File: src/rtl/countdown_mmss.sv
// countdown_mmss: BCD MM:SS countdown timer driven by the shared 1 Hz ena strobe.
// A value is loaded in BCD, counted down one second per tick while running, and
// expiry at 00:00 is flagged with a level (done) and a one-cycle pulse (expired).
// All outputs come straight from flops so the display path sees clean values.

module countdown_mmss #(
  parameter logic [7:0] MM_MAX = 8'h59
) (
  input  logic       clk,
  input  logic       reset,
  input  logic       ena,
  input  logic       load,
  input  logic [7:0] load_mm,
  input  logic [7:0] load_ss,
  input  logic       start,
  input  logic       pause,
  output logic [7:0] mm,
  output logic [7:0] ss,
  output logic       running,
  output logic       done,
  output logic       expired,
  output logic       load_err
);

  typedef enum logic [1:0] {
    ST_IDLE   = 2'd0,
    ST_RUN    = 2'd1,
    ST_PAUSED = 2'd2,
    ST_DONE   = 2'd3
  } state_t;

  state_t     state_q, state_d;
  logic [7:0] mm_q, mm_d;
  logic [7:0] ss_q, ss_d;
  logic       running_q, running_d;
  logic       done_q, done_d;
  logic       expired_q, expired_d;
  logic       load_err_q, load_err_d;

  // ------------------------------------------------------------------
  // Load validation: each of the four BCD nibbles must be a decimal digit,
  // and the two bytes must respect their range limits.
  // ------------------------------------------------------------------
  logic [15:0] load_word;
  logic [3:0]  nib_ok;
  logic        load_ok;

  assign load_word = {load_mm, load_ss};

  genvar gi;
  generate
    for (gi = 0; gi < 4; gi++) begin : g_nib_check
      assign nib_ok[gi] = (load_word[gi*4 +: 4] <= 4'd9);
    end
  endgenerate

  assign load_ok = (&nib_ok) && (load_ss <= 8'h59) && (load_mm <= MM_MAX);

  // ------------------------------------------------------------------
  // Value classification used by start and expiry decisions.
  // ------------------------------------------------------------------
  logic is_zero;
  logic is_one;

  assign is_zero = (mm_q == 8'h00) && (ss_q == 8'h00);
  assign is_one  = (mm_q == 8'h00) && (ss_q == 8'h01);

  // ------------------------------------------------------------------
  // Digit-wise BCD decrement by one second. Each digit wraps to its own
  // maximum (9 or 5) and borrows from the next; no binary arithmetic on
  // the full value, so nibbles never pass through A-F.
  // ------------------------------------------------------------------
  logic [3:0] ss_u_dec, ss_t_dec, mm_u_dec, mm_t_dec;
  logic       borrow_ss_u, borrow_ss_t, borrow_mm_u;

  // Borrow chain from seconds units up to minutes tens.
  always_comb begin
    ss_u_dec    = ss_q[3:0];
    ss_t_dec    = ss_q[7:4];
    mm_u_dec    = mm_q[3:0];
    mm_t_dec    = mm_q[7:4];
    borrow_ss_u = 1'b0;
    borrow_ss_t = 1'b0;
    borrow_mm_u = 1'b0;

    if (ss_q[3:0] != 4'd0) begin
      ss_u_dec = ss_q[3:0] - 4'd1;
    end else begin
      ss_u_dec    = 4'd9;
      borrow_ss_u = 1'b1;
    end

    if (borrow_ss_u) begin
      if (ss_q[7:4] != 4'd0) begin
        ss_t_dec = ss_q[7:4] - 4'd1;
      end else begin
        ss_t_dec    = 4'd5;
        borrow_ss_t = 1'b1;
      end
    end

    if (borrow_ss_t) begin
      if (mm_q[3:0] != 4'd0) begin
        mm_u_dec = mm_q[3:0] - 4'd1;
      end else begin
        mm_u_dec    = 4'd9;
        borrow_mm_u = 1'b1;
      end
    end

    // Minutes tens is non-zero whenever a borrow reaches it, because the
    // counter never decrements from 00:00; the guard keeps it a digit anyway.
    if (borrow_mm_u && (mm_q[7:4] != 4'd0)) begin
      mm_t_dec = mm_q[7:4] - 4'd1;
    end
  end

  // ------------------------------------------------------------------
  // Next-state decision, priority load > pause > start > ena. A load in
  // RUN is treated as absent, so lower-priority controls still apply.
  // ------------------------------------------------------------------
  always_comb begin
    state_d    = state_q;
    mm_d       = mm_q;
    ss_d       = ss_q;
    expired_d  = 1'b0;
    load_err_d = load_err_q;

    if (load && (state_q != ST_RUN)) begin
      if (load_ok) begin
        mm_d       = load_mm;
        ss_d       = load_ss;
        state_d    = ST_IDLE;
        load_err_d = 1'b0;
      end else begin
        load_err_d = 1'b1;
      end
    end else if (pause && (state_q == ST_RUN)) begin
      // Any ena on this cycle is dropped: pausing wins.
      state_d = ST_PAUSED;
    end else if (start && ((state_q == ST_IDLE) || (state_q == ST_PAUSED))) begin
      if (!is_zero) begin
        state_d = ST_RUN;
      end
    end else if (ena && (state_q == ST_RUN) && !is_zero) begin
      mm_d = {mm_t_dec, mm_u_dec};
      ss_d = {ss_t_dec, ss_u_dec};
      if (is_one) begin
        state_d   = ST_DONE;
        expired_d = 1'b1;
      end
    end
  end

  // Status flags are registered from the next state so they change on the
  // same edge as the state itself.
  assign running_d = (state_d == ST_RUN);
  assign done_d    = (state_d == ST_DONE);

  // State and output registers with synchronous reset.
  always_ff @(posedge clk) begin
    if (reset) begin
      state_q    <= ST_IDLE;
      mm_q       <= 8'h00;
      ss_q       <= 8'h00;
      running_q  <= 1'b0;
      done_q     <= 1'b0;
      expired_q  <= 1'b0;
      load_err_q <= 1'b0;
    end else begin
      state_q    <= state_d;
      mm_q       <= mm_d;
      ss_q       <= ss_d;
      running_q  <= running_d;
      done_q     <= done_d;
      expired_q  <= expired_d;
      load_err_q <= load_err_d;
    end
  end

  assign mm       = mm_q;
  assign ss       = ss_q;
  assign running  = running_q;
  assign done     = done_q;
  assign expired  = expired_q;
  assign load_err = load_err_q;

endmodule
File: config.mk
export PLATFORM = asap7
export DESIGN_NAME = countdown_mmss
export DESIGN_NICKNAME = d
export VERILOG_FILES = /design/src/rtl/countdown_mmss.sv
export SDC_FILE = /design/constraint.sdc
export NUM_CORES = 1
export LEC_CHECK = 0
export ABC_AREA = 1
export BUFFER_PORTS_ARGS = -buffer_cell BUFx2_ASAP7_75t_R
export CAP_MARGIN = 15
export CORE_MARGIN = 1.2
export CORE_UTILIZATION = 60
export CORNER = TC
export CTS_BUF_LIST = BUFx2_ASAP7_75t_R
export CTS_CLUSTER_SIZE = 28
export DETAILED_ROUTE_END_ITERATION = 12
export GPL_TIMING_DRIVEN = 0
export HOLD_SLACK_MARGIN = 5.0
export MAX_ROUTING_LAYER = M5
export PLACE_DENSITY = 0.95
export SETUP_SLACK_MARGIN = 5.0
export SYNTH_ARGS = -nofsm -noshare
export SYNTH_HDL_FRONTEND = slang
export SYNTH_SLANG_ARGS = --single-unit
File: constraint.sdc
# times in ps, capacitances in fF
create_clock -name clk -period 820 [get_ports clk]
set_clock_uncertainty 5 [all_clocks]
set_input_delay 123 -clock clk [delete_from_list [all_inputs] [get_ports clk]]
set_output_delay 123 -clock clk [all_outputs]
set_load 2 [all_outputs]
* Yosys cells after proc, flatten, opt, wreduce, memory -nomap -nowiden *
Cells that the tools add are included.

word-level totals
  input port bits = 22
  bits in registers = 22

operators by class
  reductions and logical operators = 28
  $add $sub $neg = 4
  multiplexer cells = 29
  bitwise logic cells = 1
  $lt $le $gt $ge = 6
  equal/unequal tests = 10

operator list
  operator                                                                  count
  8-bit two-way mux                                                         10
  4-bit two-way mux                                                         6
  4-bit <= comparator (second input constant)                               4
  8-bit by 7-bit <= comparator with 1-bit output (second input constant)    2
  8-bit logical NOT                                                         2
  4-bit nonzero test                                                        4
  4-bit by 1-bit subtractor with 4-bit output (second input constant)       4
  5-bit AND reduction                                                       3
  2-bit two-way mux                                                         7
  1-bit logical AND                                                         10
  8-bit by 1-bit == test with 1-bit output (second input constant)          1
  4-bit AND reduction                                                       2
  1-bit two-way mux                                                         6
  2-bit inequality test (second input constant)                             3
  2-bit nonzero test                                                        3
  5-bit OR reduction                                                        1
  2-bit by 1-bit == test with 1-bit output (second input constant)          2
  2-bit == test (second input constant)                                     2
  2-bit by 1-bit inequality test with 1-bit output (second input constant)  2
  2-bit logical NOT                                                         1
  1-bit logical NOT                                                         1
  1-bit logical OR                                                          1
  1-bit NOT                                                                 1

* Longest topological paths before layout *
Gate-level depths: netlist (run 1).

  depth in word-level cells = 10
  mapped depth = 8

* Least setup slack after synthesis (run 1) *
Ideal clock, no wire load.

  kind = in2reg
  start = input port load
  end = register ss_q[4], in the netlist ss[4]
  slack = 501.3 ps
  stages on the path = 7
  arrival = 292.1 ps
  path buffers = 1
  cell sequence = INVx1 AOI21x1 INVx1 BUFx2 AOI21x1 AO21x1 AOI21x1

on the way
  cells in the longest elaborated chain, start to end = 3
  elaborated cells on any way between the ends = 8

ends and longest elaborated chain
  what                                                                                      line  RTL
  start, declared                                                                           12    input logic load,
  1-bit logical AND *                                                                       129   if (load && (state_q != ST_RUN)) begin
  2-bit by 1-bit inequality test with 1-bit output (no line), or another cell as far along  --
  5-bit AND reduction (no line)                                                             --
  end signal, assigned                                                                      173   ss_q <= ss_d;
  end, declared                                                                             34    logic [7:0] ss_q, ss_d;

Mark *: on every way between the ends. The rest lies on a longest branch, timed or not.
A chain may end at the register's enable or synchronous reset.

* Worst setup path after layout (run 1) *
  start = register ss_q[0], in the netlist ss[0]
  end = output port ss[0]

RTL lines
  what           line  RTL
  end, declared  18    output logic [7:0] ss,

No word-level cell between the ends.

==> results, run 1 <==
- After clock tree synthesis, the clock-pin slew on the worst setup and hold paths is 39 ps.
- The detailed-route vias per instance is 6.212.
- The post-synthesis cell count is 212.
- Summed over all layers, the routed wires come to 457 µm.
- For the final routed database, the setup TNS stands at 0 ps.
- TritonCTS built the clock tree.
- Setup violations remaining at the end of the flow were counted as 0.
- Setup repair after global routing left no endpoint under its margin.
- The total inserted antenna cells is 0.
- The mapped netlist covers roughly 25 µm².
- The critical path arrival is 181 ps.
- The run finished with clean final reports.
- Of the cells placed in the final design, the portion with a size suffix greater than 1 is 0.3750.
- The worst slew margin relative to its limit is 0.6160.
- At the later pin of the worst-skew pair, clock insertion delay measures 48 ps.
- The number of iterations in the first detailed-routing pass is 2.
- The area growth from synthesis to layout is 18.12%.
- The required arrival time at the worst endpoint is 692 ps.
- A synthesized cell averages 0.1184 µm².
- The share of the Yosys chip area taken by registers is 0.2555.
- For this run, the number of Yosys warnings is 1.
- The cell internal power dissipation is 0.00009042 W.
- The total of max-cap violations is 0.
- In this run the most used layer during global routing was M2.
- The H-tree depth is 1.
- The first global-routing pass estimated 790 µm of wire.
- After the first detailed-routing iteration, the DRC count stood at 39.
- The congestion estimate from routability-driven global placement came to 0.5299.
- The clock net sink count is 22.
- The instance count after placement with tap cells included is ~300.
- Summed over all nets, the half-perimeter wirelength after detailed placement is 383.2 µm.
- The tree is rooted in a BUFx2_ASAP7_75t_R.
- The combined global-route utilization of all metal layers is 0.09817.
- The critical path's top delay family is flip-flops.
- In this run the tool buffered the top-level ports with 41 buffer cells.
- In the global route stage, M4 resource usage came out at 0.01628.
- The number of buffers added for setup after CTS is 0.
- The die boundary height is about 8.9 µm.
- For this configuration, the core starts out at a cell density of 0.6292.
- The number of top-level pins is 42.
- After detailed routing, the average wire length per cell comes to 1.513 µm.
- The largest buffer count on any clock path is 2.
- In this run the remaining antenna-violating nets after routing total 0.
- The largest fanout on the critical path is 4.
- After detailed routing, the number of remaining DRC violations is 0.
- Summed over all layers, the global routing overflow is 0.
- The pin count of the biggest net entering global routing is 12.
- Along the worst hold path, the cell count comes to 2.
- The number of nets produced by synthesis is 234.
- TritonCTS created 3 clock buffers.
- The element type at the critical path start is a flop.
- The final route contains 1876 vias.
- For this run, asynchronously set or reset flops after synthesis account for 0.
- The area of the die is between 70 and 80 µm².
- The die is 8.868 µm wide.
- The power density of the placed cells is between 5000 and 6000 nW/µm².
- Walking the worst path, the cells encountered are INVx1 -> BUFx2.
- The flip-flop and latch count after synthesis is 22.
- The pin slew with the least headroom to its limit is 122.9 ps.
- The maximum single-stage delay on the critical path is between 70 and 80 ps.
- The share of total power dissipated in the clock network is 0.079.
- The M3 track demand over resource is 0.1582.
- The type of the setup path with the least slack is flop to output pin.
- The fraction of power consumed by combinational cells is 0.628.
- Timing would allow up to 3231 MHz.
- The clock period minus final worst setup slack is 309.5 ps.
- IR analysis of the VDD net gives a maximum drop of about 0.0019 V.
- The switching part of the total is 0.4674.
- The finished layout holds 302 standard cells, fillers aside.
- Summed over all nets, the switching power comes to about 0.000079 W.
- The count of filler cells inserted in the layout is 204.
- The number of hold violations in the final report is 0.
- The number of standard-cell rows in the floorplan is 23.
- The final critical-path share of the clock period is 0.3774.
- The floorplan core area is 39.91 µm².
- The depth of the worst register-to-register path is 8.
- The final number of max-transition violations is 0.
- Synthesis instantiated 26 different standard cells from the library.
- The quantity of gates resized following cts is 0.
- The critical path runs through a total of 2 cells.
- The leakage power is around 24 nW.
- The most common flop cell mapped by yosys is DFFHQNx1_ASAP7_75t_R.
- For this run, the post-layout net count is 280.
- The class of the worst hold path is flop to flop.
- The via count of the first global-routing pass came to 1876.
- The critical path contains buffers and inverters numbering 2 combined.
- STA classifies the critical path endpoint as an output pin.
- After clock tree synthesis, the flow added hold-fix buffers numbering 0.
- The power share of the sequential group is 0.293.
- For this run, global-route usage on M2 was measured as 0.1621.
- The standard cell with the maximum stage delay on the critical path is DFFHQNx1_ASAP7_75t_R.
cells in the final DEF, fill, tap and decap left out:
cell,Yosys,layout
INVx1_ASAP7_75t_R,35,35
AOI21x1_ASAP7_75t_R,14,14
XNOR2x2_ASAP7_75t_R,2,2
NAND3x1_ASAP7_75t_R,5,5
AND2x4_ASAP7_75t_R,1,1
AO22x1_ASAP7_75t_R,5,5
OR2x2_ASAP7_75t_R,1,1
DFFHQNx1_ASAP7_75t_R,22,22
OAI21x1_ASAP7_75t_R,18,18
NAND2x2_ASAP7_75t_R,6,6
BUFx4f_ASAP7_75t_R,1,1
XOR2x2_ASAP7_75t_R,2,2
NAND2x1_ASAP7_75t_R,16,16
NAND3x2_ASAP7_75t_R,2,2
NOR3x1_ASAP7_75t_R,1,1
AND2x2_ASAP7_75t_R,16,16
OAI22x1_ASAP7_75t_R,1,1
AND4x1_ASAP7_75t_R,1,1
OR3x1_ASAP7_75t_R,2,2
NOR2x2_ASAP7_75t_R,12,12
AO21x1_ASAP7_75t_R,19,19
NOR2x1_ASAP7_75t_R,15,15
OA21x2_ASAP7_75t_R,5,5
AND3x1_ASAP7_75t_R,5,5
BUFx2_ASAP7_75t_R,4,48
AOI211x1_ASAP7_75t_R,1,1
cells in the mapped netlist, types with 2 or more instances:
cell type             number  area (µm²)
DFFHQNx1_ASAP7_75t_R      22       6.415
AO21x1_ASAP7_75t_R        19       1.662
NAND3x2_ASAP7_75t_R        2      0.5832
BUFx2_ASAP7_75t_R          4      0.2916
INVx1_ASAP7_75t_R         35       1.531
XNOR2x2_ASAP7_75t_R        2      0.3208
NAND3x1_ASAP7_75t_R        5      0.8019
NOR2x2_ASAP7_75t_R        12       1.750
NOR2x1_ASAP7_75t_R        15       1.312
XOR2x2_ASAP7_75t_R         2      0.3208
AOI21x1_ASAP7_75t_R       14       1.633
OR3x1_ASAP7_75t_R          2      0.1750
OAI21x1_ASAP7_75t_R       18       2.100
OA21x2_ASAP7_75t_R         5      0.5103
AND3x1_ASAP7_75t_R         5      0.4374
AO22x1_ASAP7_75t_R         5      0.6561
AND2x2_ASAP7_75t_R        16       1.400
NAND2x1_ASAP7_75t_R       16       1.400
NAND2x2_ASAP7_75t_R        6      0.8748
worst min-delay path, stage by stage (launching register included):
cell and delay (ps):
DFFHQNx1_ASAP7_75t_R 53, INVx1_ASAP7_75t_R 10, AO22x1_ASAP7_75t_R 21
power groups by stage:
| stage | registers (W) | logic [W] | clock network (W) |
|---|---|---|---|
| CTS | 0.0000498 | 0.000107 | 0.0000135 |
| global placement | 0.0000512 | 0.000105 | 0 |
| detailed placement | 0.0000514 | 0.000107 | 0 |
| global route | 0.0000503 | 0.000112 | 0.0000142 |
| floorplan | 0.0000505 | 0.0000919 | 0 |
| finish | 0.0000497 | 0.000107 | 0.0000135 |
registers in the layout, indices dropped and copies added, names as in the netlist:
register and flops:
running 1, load_err 1, state_q 2, mm 8, ss 8, done 1, expired 1
layout make-up:
class | instances | area [µm²] | share of cell area
multi-input cells | 150 | 16.75 | 0.5649
clock buffers | 3 | 0.2187 | 0.007375
well taps | 46 | 1.341 | 0.04523
flip-flops and latches | 22 | 6.415 | 0.2163
repair buffers | 41 | 2.989 | 0.1008
plain buffers | 5 | 0.4082 | 0.01377
inverters | 35 | 1.531 | 0.05162
per-layer routing:
metal,part of all wire,wire [µm]
M4,0.063,29
M5,0.057,26
M6,0,0
M2,0.38,172
M7,0,0
M3,0.50,229
metrics by stage:
| stage | total power (W) | utilization | setup slack (ps) | area, µm² | hold WS [ps] |
|---|---|---|---|---|---|
| after floorplan | 0.0001424 | - | 501.3 | 25.11 | 64.02 |
| after global placement | 0.0001562 | 0.7377 | 463.9 | 29.44 | 61.22 |
| after detailed placement | 0.0001580 | 0.7377 | 461.4 | 29.44 | 61.29 |
| after CTS | 0.0001702 | 0.7431 | 509.8 | 29.66 | 60.26 |
| after global routing | 0.0001766 | 0.7431 | 501.7 | 29.66 | 61.65 |
| final | 0.0001698 | 0.7431 | 510.5 | 29.66 | 60.16 |
cells by family after synthesis:
| kind of cell | count (synthesis) | share of synthesized area |
|---|---|---|
| simple gates | 83 | 0.3676 |
| compound gates | 63 | 0.2741 |
| buf+inv | 40 | 0.07724 |
| flops | 22 | 0.2555 |
| xor+xnor | 4 | 0.02555 |
worst paths after layout:
| check | startpoint | endpoint | slack [ps] |
|---|---|---|---|
| max | ss[0]$_SDFFE_PP0P_ | ss[0] | 511 |
| min | load_err$_SDFFE_PP0P_ | load_err$_SDFFE_PP0P_ | 60 |
| max reg2reg | mm[1]$_SDFFE_PP0P_ | mm[6]$_SDFFE_PP0P_ | 513 |
| min reg2reg | load_err$_SDFFE_PP0P_ | load_err$_SDFFE_PP0P_ | 60 |
No activity file was read; power rests on OpenSTA's default activity.
==> inputs of run 2 (changes only) <==
--- a/config.mk
+++ b/config.mk
@@ -9,7 +9,7 @@
 export BUFFER_PORTS_ARGS = -buffer_cell BUFx2_ASAP7_75t_R
 export CAP_MARGIN = 15
 export CORE_MARGIN = 1.2
-export CORE_UTILIZATION = 60
+export CORE_UTILIZATION = 51
 export CORNER = TC
 export CTS_BUF_LIST = BUFx2_ASAP7_75t_R
 export CTS_CLUSTER_SIZE = 28
@@ -17,7 +17,7 @@
 export GPL_TIMING_DRIVEN = 0
 export HOLD_SLACK_MARGIN = 5.0
 export MAX_ROUTING_LAYER = M5
-export PLACE_DENSITY = 0.95
+export PLACE_DENSITY = 0.87
 export SETUP_SLACK_MARGIN = 5.0
 export SYNTH_ARGS = -nofsm -noshare
 export SYNTH_HDL_FRONTEND = slang
==> constraint.sdc (replaced) <==
# times in ps, capacitances in fF
create_clock -name clk -period 260 [get_ports clk]
set_clock_uncertainty 5 [all_clocks]
set_input_delay 39 -clock clk [delete_from_list [all_inputs] [get_ports clk]]
set_output_delay 39 -clock clk [all_outputs]
set_load 2 [all_outputs]
==> run 2 against run 1 <==
  * The run now ends with negative setup slack unresolved
  * Hold slack lost 47 ps
  * Via count is 17% higher
  * Combinational power grew to 4.4 times the previous value
  * Clock-buffer cell count is the same
  * Critical path type is now flop to flop
  * Largest cell class unchanged
==> results, run 2 (synthesis gave the netlist of run 1 again) <==
- The flow ran to the end, but the final reports show violations.
- The checks that failed: negative setup slack.
- The routed design could run at a clock period as short as 266.8 ps.
- The smallest setup slack after layout is -6.800 ps.
- In this run the worst path has a maximum fanout of 7.
- The port buffer count is around 40.
- The maximum VDD drop is 0.004131 V.
- After clock tree synthesis, the clock-pin slew on the worst setup and hold paths is 42 ps.
- The congestion estimate from routability-driven global placement came to 0.5511.
- Setup violations remaining at the end of the flow were counted as 11.
- The total inserted antenna cells is 0.
- The cts-stage hold buffer count is 0.
- Along the worst hold path, the cell count comes to 3.
- Setup slack on the worst reg-to-reg path comes out at -7 ps.
- The filler-free cell count of the finished design is between 300 and 400.
- The pin slew with the least headroom to its limit is 126.7 ps.
- The die is 9.416 µm wide.
- The initialized floorplan defines 25 standard-cell rows.
- Setup repair after global routing could not meet its margin everywhere.
- Entering global routing, the biggest net connects 13 pins.
- The initial utilization of the core area, before any placement, comes to 0.5340.
- The number of iterations in the first detailed-routing pass is 2.
- The sort of element at the end of the critical path is a flop.
- Traced cell by cell, the critical path runs through NAND2x2 -> NOR2x2 -> NAND2x2 -> NOR2x1 -> OAI21x1 -> BUFx6f -> NAND3x2 -> AND2x4 -> NOR2x2.
- The final core utilization is 0.7355.
- Once detail routing completed, the nets flagged for antenna violations numbered 0.
- Max-cap violations in this run came to 0.
- Clock latency on the worst-skew pair, taken at its later pin, is 50 ps.
- The number of nets in the layout is 320.
- The most common cell after layout, fill and taps aside is BUFx2_ASAP7_75t_R.
- The detail-routed net length per standard cell is about 1.7 µm.
- The standard cell with the maximum stage delay on the critical path is DFFHQNx1_ASAP7_75t_R.
- For this design the top-level I/O count stands at 42.
- In this run the deepest clock path goes through 2 buffers.
- The combined global-route utilization of all metal layers is 0.1063.
- Data on the critical path arrives at its endpoint at 300 ps.
- The maximum clock rate is 3748 MHz.
- The area of the die is 88.66 µm².
- The half-perimeter wire length after placement is 389.5 µm.
- In this run the power density over the cells is 19160 nW/µm².
- The total area inside the core boundary comes to roughly 47 µm².
- The maximum single-stage delay on the critical path is approximately 69 ps.
- The violation count after the first detailed-routing iteration is 25.
- The layout-stage area growth over the synthesis result is 37.75%.
- In the final layout, the share of cells above drive strength 1 is 0.4815.
- For the worst setup path, the data required time is 293 ps.
- The H-tree depth is 1.
- The final critical-path share of the clock period is 1.026.
- The instance count after placement with tap cells included is 303.
- The tree is rooted in a BUFx2_ASAP7_75t_R.
- The first global-routing pass estimated 933 µm of wire.
- The CTS tree is built.
- In the layout the commonest cells are 47 x BUFx2_ASAP7_75t_R, 35 x BUFx3_ASAP7_75t_R, 32 x INVx1_ASAP7_75t_R.
- The final number of max-transition violations came to 0.
- The total vias in the final route is 2198.
- In this run the static leakage power is slightly above 30 nW.
- The path class of the tightest hold or removal check is input pin to flop.
- The TritonCTS buffer count is 3.
- The depth of the worst register-to-register path is 9.
- After global routing the overflow that remains totals 0.
- The via count of the first global-routing pass was 2064.
- The number of remaining DRC errors is 0.
- STA classifies the critical path startpoint as a flop.
- The total wire length is 600 µm.
- The clock net in this run drives a total of 22 sinks.
- The detailed-route vias per instance is 6.334.
- The die is roughly 9.4 µm tall.
- The type of the setup path with the least slack is flop to flop.
- The worst slew margin relative to its limit is 0.6040.
- The number of hold violations in the final report is 0.
-- run 2: cell count changes in the layout (fill, tap and decap cells not counted), moves of 2 or more --
cell | before | now
NAND2x1_ASAP7_75t_R | 16 | 13
AND2x4_ASAP7_75t_R | 1 | 9
NAND2x2_ASAP7_75t_R | 6 | 9
NOR2x2_ASAP7_75t_R | 12 | 14
INVx2_ASAP7_75t_R | 0 | 4
AND2x2_ASAP7_75t_R | 16 | 8
BUFx6f_ASAP7_75t_R | 0 | 4
BUFx3_ASAP7_75t_R | 0 | 35
INVx1_ASAP7_75t_R | 35 | 32
-- run 2: final timing paths --
kind                                             from                    end
worst min register to register  load_err$_SDFFE_PP0P_  load_err$_SDFFE_PP0P_
worst max-delay path               ss[4]$_SDFFE_PP0P_     mm[1]$_SDFFE_PP0P_
worst max register to register     ss[4]$_SDFFE_PP0P_     mm[1]$_SDFFE_PP0P_
worst min-delay path                            reset  load_err$_SDFFE_PP0P_
-- run 2: per-stage QoR --
step | instance area (µm²) | setup TNS, ps | hold slack, ps | total power, W | setup slack [ps]
2_1_floorplan | 25.43 | -153.9 | 52.29 | 0.0004574 | -16.73
3_3_place_gp | 29.87 | -382.7 | 61.61 | 0.0005020 | -32.65
3_5_place_dp | 29.87 | -429.1 | 63.14 | 0.0005069 | -36.31
4_1_cts | 33.36 | -23.63 | 14.61 | 0.0006275 | -6.637
5_1_grt | 34.58 | -117.7 | 14.19 | 0.0006836 | -13.99
6_report | 34.58 | -37.60 | 12.69 | 0.0006628 | -6.800
-- run 2: final cells by class --
type                       count  area (µm²)
clock inverter                 1     0.05832
fill                         238       12.44
clock buffer                   3      0.2187
multi-input combinational    153       18.01
sequential                    22       6.415
tap                           50       1.458
buffer                         5      0.5103
inverter                      35       1.575
timing repair buffer          78       6.342
-- run 2: per-layer routing --
layer,GRT usage,vias up,wire (µm),part of all wire
M6,-,0,0,0
M2,0.1792,1179,229,0.38
M3,0.1720,140,303,0.51
M7,-,-,0,0
M1,-,855,-,-
M4,0.01343,24,41,0.068
M5,0.02794,0,25,0.042
-- run 2: worst max-delay path: cells and delay by family (launching register included) --
kind / cells / cell delay, ps
buffers and inverters: 1 / 26
AND/OR/NAND/NOR: 7 / 136
AO/OA/AOI/OAI: 1 / 15
flip-flops: 1 / 69
-- run 2: power by group --
part / switching [W] / internal (W) / total, W
Clock: 0.0000336 / 0.0000130 / 0.0000467
Sequential: 0.0000165 / 0.000134 / 0.000150
Combinational: 0.000246 / 0.000220 / 0.000466
-- run 2: what timing repair did --
| action | in CTS | in global routing |
|---|---|---|
| hold endpoints to repair | 0 | 0 |
| endpoints found under the setup margin | 18 | 19 |
| cloned | 2 | 1 |
| setup buffers | 27 | 10 |
| gates resized for setup | 10 | 3 |
| pin swaps | 15 | 14 |
==> inputs of run 3 (changes only) <==
==> constraint.sdc (replaced) <==
# times in ps, capacitances in fF
create_clock -name clk -period 227 [get_ports clk]
set_clock_uncertainty 5 [all_clocks]
set_input_delay 34.05 -clock clk [delete_from_list [all_inputs] [get_ports clk]]
set_output_delay 34.05 -clock clk [all_outputs]
set_load 2 [all_outputs]
==> run 3 against run 2 <==
  * The flow still finishes with violations (negative setup slack)
  * Total power is 24% higher
  * Routed wire length is 10% higher
  * Sequential share of layout area is 1.1 points lower
  * Critical path type unchanged
==> results, run 3 (synthesis gave the netlist of run 1 again) <==
- Clock-pin slew was measured on the worst setup and hold paths at 41 ps.
- The filler-free cell count of the finished design is 362.
- The M4 layer wire length in the routed design is between 50 and 60 µm.
- The pre-antenna-repair detailed-routing pass consisted of 4 iterations.
- The TritonCTS buffer count is 3.
- Entering global routing, the biggest net connects 13 pins.
- The die boundary height is 9.416 µm.
- VDD sags by at most 0.005568 V.
- Counting every sink on the clock net gives 22.
- Setup repair after global routing could not meet its margin everywhere.
- The worst slew margin relative to its limit is 0.5979.
- The total overflow left after global routing is 0.
- The detail-routed net length per standard cell is roughly 1.8 µm.
- Dividing the detail-routed via count by the number of cells gives ~6.3.
- For this configuration, the core starts out at a cell density of 0.5340.
- After detailed routing, the number of remaining DRC violations is 0.
- After detailed placement, the design holds a cell count of 303.
- The worst setup path is captured at a flop.
- After layout, the worst setup slack is -43.45 ps.
- The proportion of layout cells with a drive suffix above 1 is 0.5513.
- Summed over all nets, the switching power comes to around 0.00037 W.
- The final number of max-transition violations is 0.
- Static timing analysis puts the maximum clock frequency at between 3000 and 4000 MHz.
- The leakage power is 34.91 nW.
- At the worst endpoint, the arrival time is around 300 ps.
- The H-tree depth is 1.
- Of the total power, registers draw 0.209.
- The number of top-level pins is 42.
- The share of total power dissipated in the clock network is 0.066.
- The count of buffers added on input and output ports is about 40.
- The standard cell with the maximum stage delay on the critical path is DFFHQNx1_ASAP7_75t_R.
- The type of the setup path with the least slack is flop to flop.
- In this run the standard cell core region covers 47.02 µm².
- STA classifies the critical path startpoint as a flop.
- The first-pass GRT wire length is 1.021 mm.
- TritonCTS built the clock tree.
- Clock tree synthesis selected as its root buffer the cell BUFx2_ASAP7_75t_R.
- The share of total power dissipated in combinational logic is 0.725.
- Detailed routing placed a total of 353 µm of wire on M3.
- Across all layers, the routed design uses between 2000 and 2500 vias.
- The area of the die is 88.66 µm².
- The routed length on M2 is 232 µm.
- The width of the chip is 9.416 µm.
- The insertion delay to the later sink of the worst-skew pair is 51 ps.
- The switching part of the total is 0.4438.
- The tool flagged a number of max-cap violations equal to 0.
- For this block, the initial DRC count from the detailed router was 23.
- The count of filler cells inserted in the layout is about 220.
- The number of hold violations in the final report came to 0.
- Leaving out fill and tap cells, the most frequent cells in the layout are 59 x BUFx3_ASAP7_75t_R, 36 x BUFx2_ASAP7_75t_R, 24 x INVx1_ASAP7_75t_R.
- At the end of the flow the core is filled with cells to 0.7829.
- The number of nets in the layout is 335.
- The detail route stage leaves a number of antenna-violating nets equal to 0.
- Data on the critical path is required at its endpoint by 259 ps.
- The flow ran to the end, but the final reports show violations.
- The clock period minus final worst setup slack is 270.4 ps.
- The final reports fail on negative setup slack.
- Internal power comes to 0.0004576 W.
- The largest buffer count on any clock path is 2.
- After clock tree synthesis, the flow added hold-fix buffers numbering 0.
- For the pin with the worst max-slew slack, the measured transition is 128.7 ps.
- The initialized floorplan defines 25 standard-cell rows.
- The sequential cells in the finished layout cover a total of approximately 6.4 µm².
- Relative to the synthesized area, the layout overhead comes to 46.63%.
- In this run the worst hold path is classified as input pin to flop.
- For this run, the total global-route usage over all layers was measured as 0.1159.
- Setup violations remaining at the end of the flow were counted as 21.
- The maximum single-stage delay on the critical path is 65 ps.
- Dividing total power by cell area gives a power density of 22350 nW/µm².
- The library cell used most frequently in the layout, excluding fill and tap cells, is BUFx3_ASAP7_75t_R.
- The total wire length is 662 µm.
- The via count of the first global-routing pass is 2159.
- The critical path goes through INVx2 -> AOI21x1 -> BUFx6f -> AOI21x1 -> BUFx6f -> AND2x4 -> NAND2x2 -> AOI21x1.
- The number of antenna diodes in the final layout is 0.
- The most frequent cell on the critical path is AOI21x1_ASAP7_75t_R.
- The half-perimeter wire length after placement is 373.8 µm.
- At the end of routability-driven placement, the weighted congestion stood at 0.5927.
- In this run the worst path has a maximum fanout of 6.
- The final critical-path share of the clock period is 1.191.
- The combined area of the multi-input logic cells is 18.49 µm².
## run 3: changes by cell type in the layout (fill, tap and decap cells not counted), sizes merged
cell / change
BUF: +15
## run 3: critical path: cells and delay by family (launching register included)
| family | cells | cell delay [ps] |
|---|---|---|
| DFF | 1 | 65 |
| and+or+nand+nor | 2 | 36 |
| AOI/OAI and AO/OA | 3 | 73 |
| buffers and inverters | 3 | 74 |
## run 3: layer usage
metal / share of wire / GRT usage / vias to the layer above
M1: - / - / 881
M2: 0.35 / 0.1931 / 1230
M3: 0.53 / 0.1907 / 144
M4: 0.085 / 0.01991 / 25
M5: 0.029 / 0.02360 / 0
M6: 0 / - / 0
M7: 0 / - / -
## run 3: cell type report
| type | instances | share of cell area |
|---|---|---|
| Multi-Input combinational cell | 153 | 0.5022 |
| Timing Repair Buffer | 93 | 0.2150 |
| Sequential cell | 22 | 0.1743 |
| Inverter | 35 | 0.04713 |
| Tap cell | 50 | 0.03960 |
| Buffer | 5 | 0.01426 |
| Clock buffer | 3 | 0.005941 |
| Clock inverter | 1 | 0.001584 |
## run 3: power groups by stage
stage	Sequential [W]	Clock, W	Combinational, W
after floorplan	0.000183	0	0.000342
after global placement	0.000185	0	0.000391
after detailed placement	0.000186	0	0.000395
after CTS	0.000171	0.0000519	0.000539
after global routing	0.000173	0.0000561	0.000618
final	0.000172	0.0000540	0.000597
## run 3: through the flow
step	area, µm²	setup slack (ps)	hold WS [ps]	total power, W	TNS (ps)
finish	36.81	-43.45	6.868	0.0008228	-684.4
global route	36.81	-52.34	8.706	0.0008473	-855.4
CTS	35.06	-34.34	7.141	0.0007622	-520.1
detailed placement	29.93	-68.13	62.55	0.0005805	-959.8
global placement	29.93	-65.62	62.12	0.0005763	-911.7
floorplan	25.49	-49.73	47.24	0.0005252	-644.4
## run 3: final timing paths
kind | end | slack (ps) | cells after the start | start
setup / recovery | ss[1]$_SDFFE_PP0P_ | -43 | 8 | state_q[0]$_SDFF_PP0_
hold reg to reg | load_err$_SDFFE_PP0P_ | 66 | 2 | load_err$_SDFFE_PP0P_
hold / removal | load_err$_SDFFE_PP0P_ | 7 | 3 | reset
setup reg to reg | ss[1]$_SDFFE_PP0P_ | -43 | 8 | state_q[0]$_SDFF_PP0_
## run 3: what timing repair did
action                                  in CTS  in global routing
pin swaps                                   41                 23
gates cloned                                 3                  0
setup buffers                               36                 17
endpoints found under the setup margin      21                 31
hold endpoints to repair                     0                  0
resized for setup                           22                 17
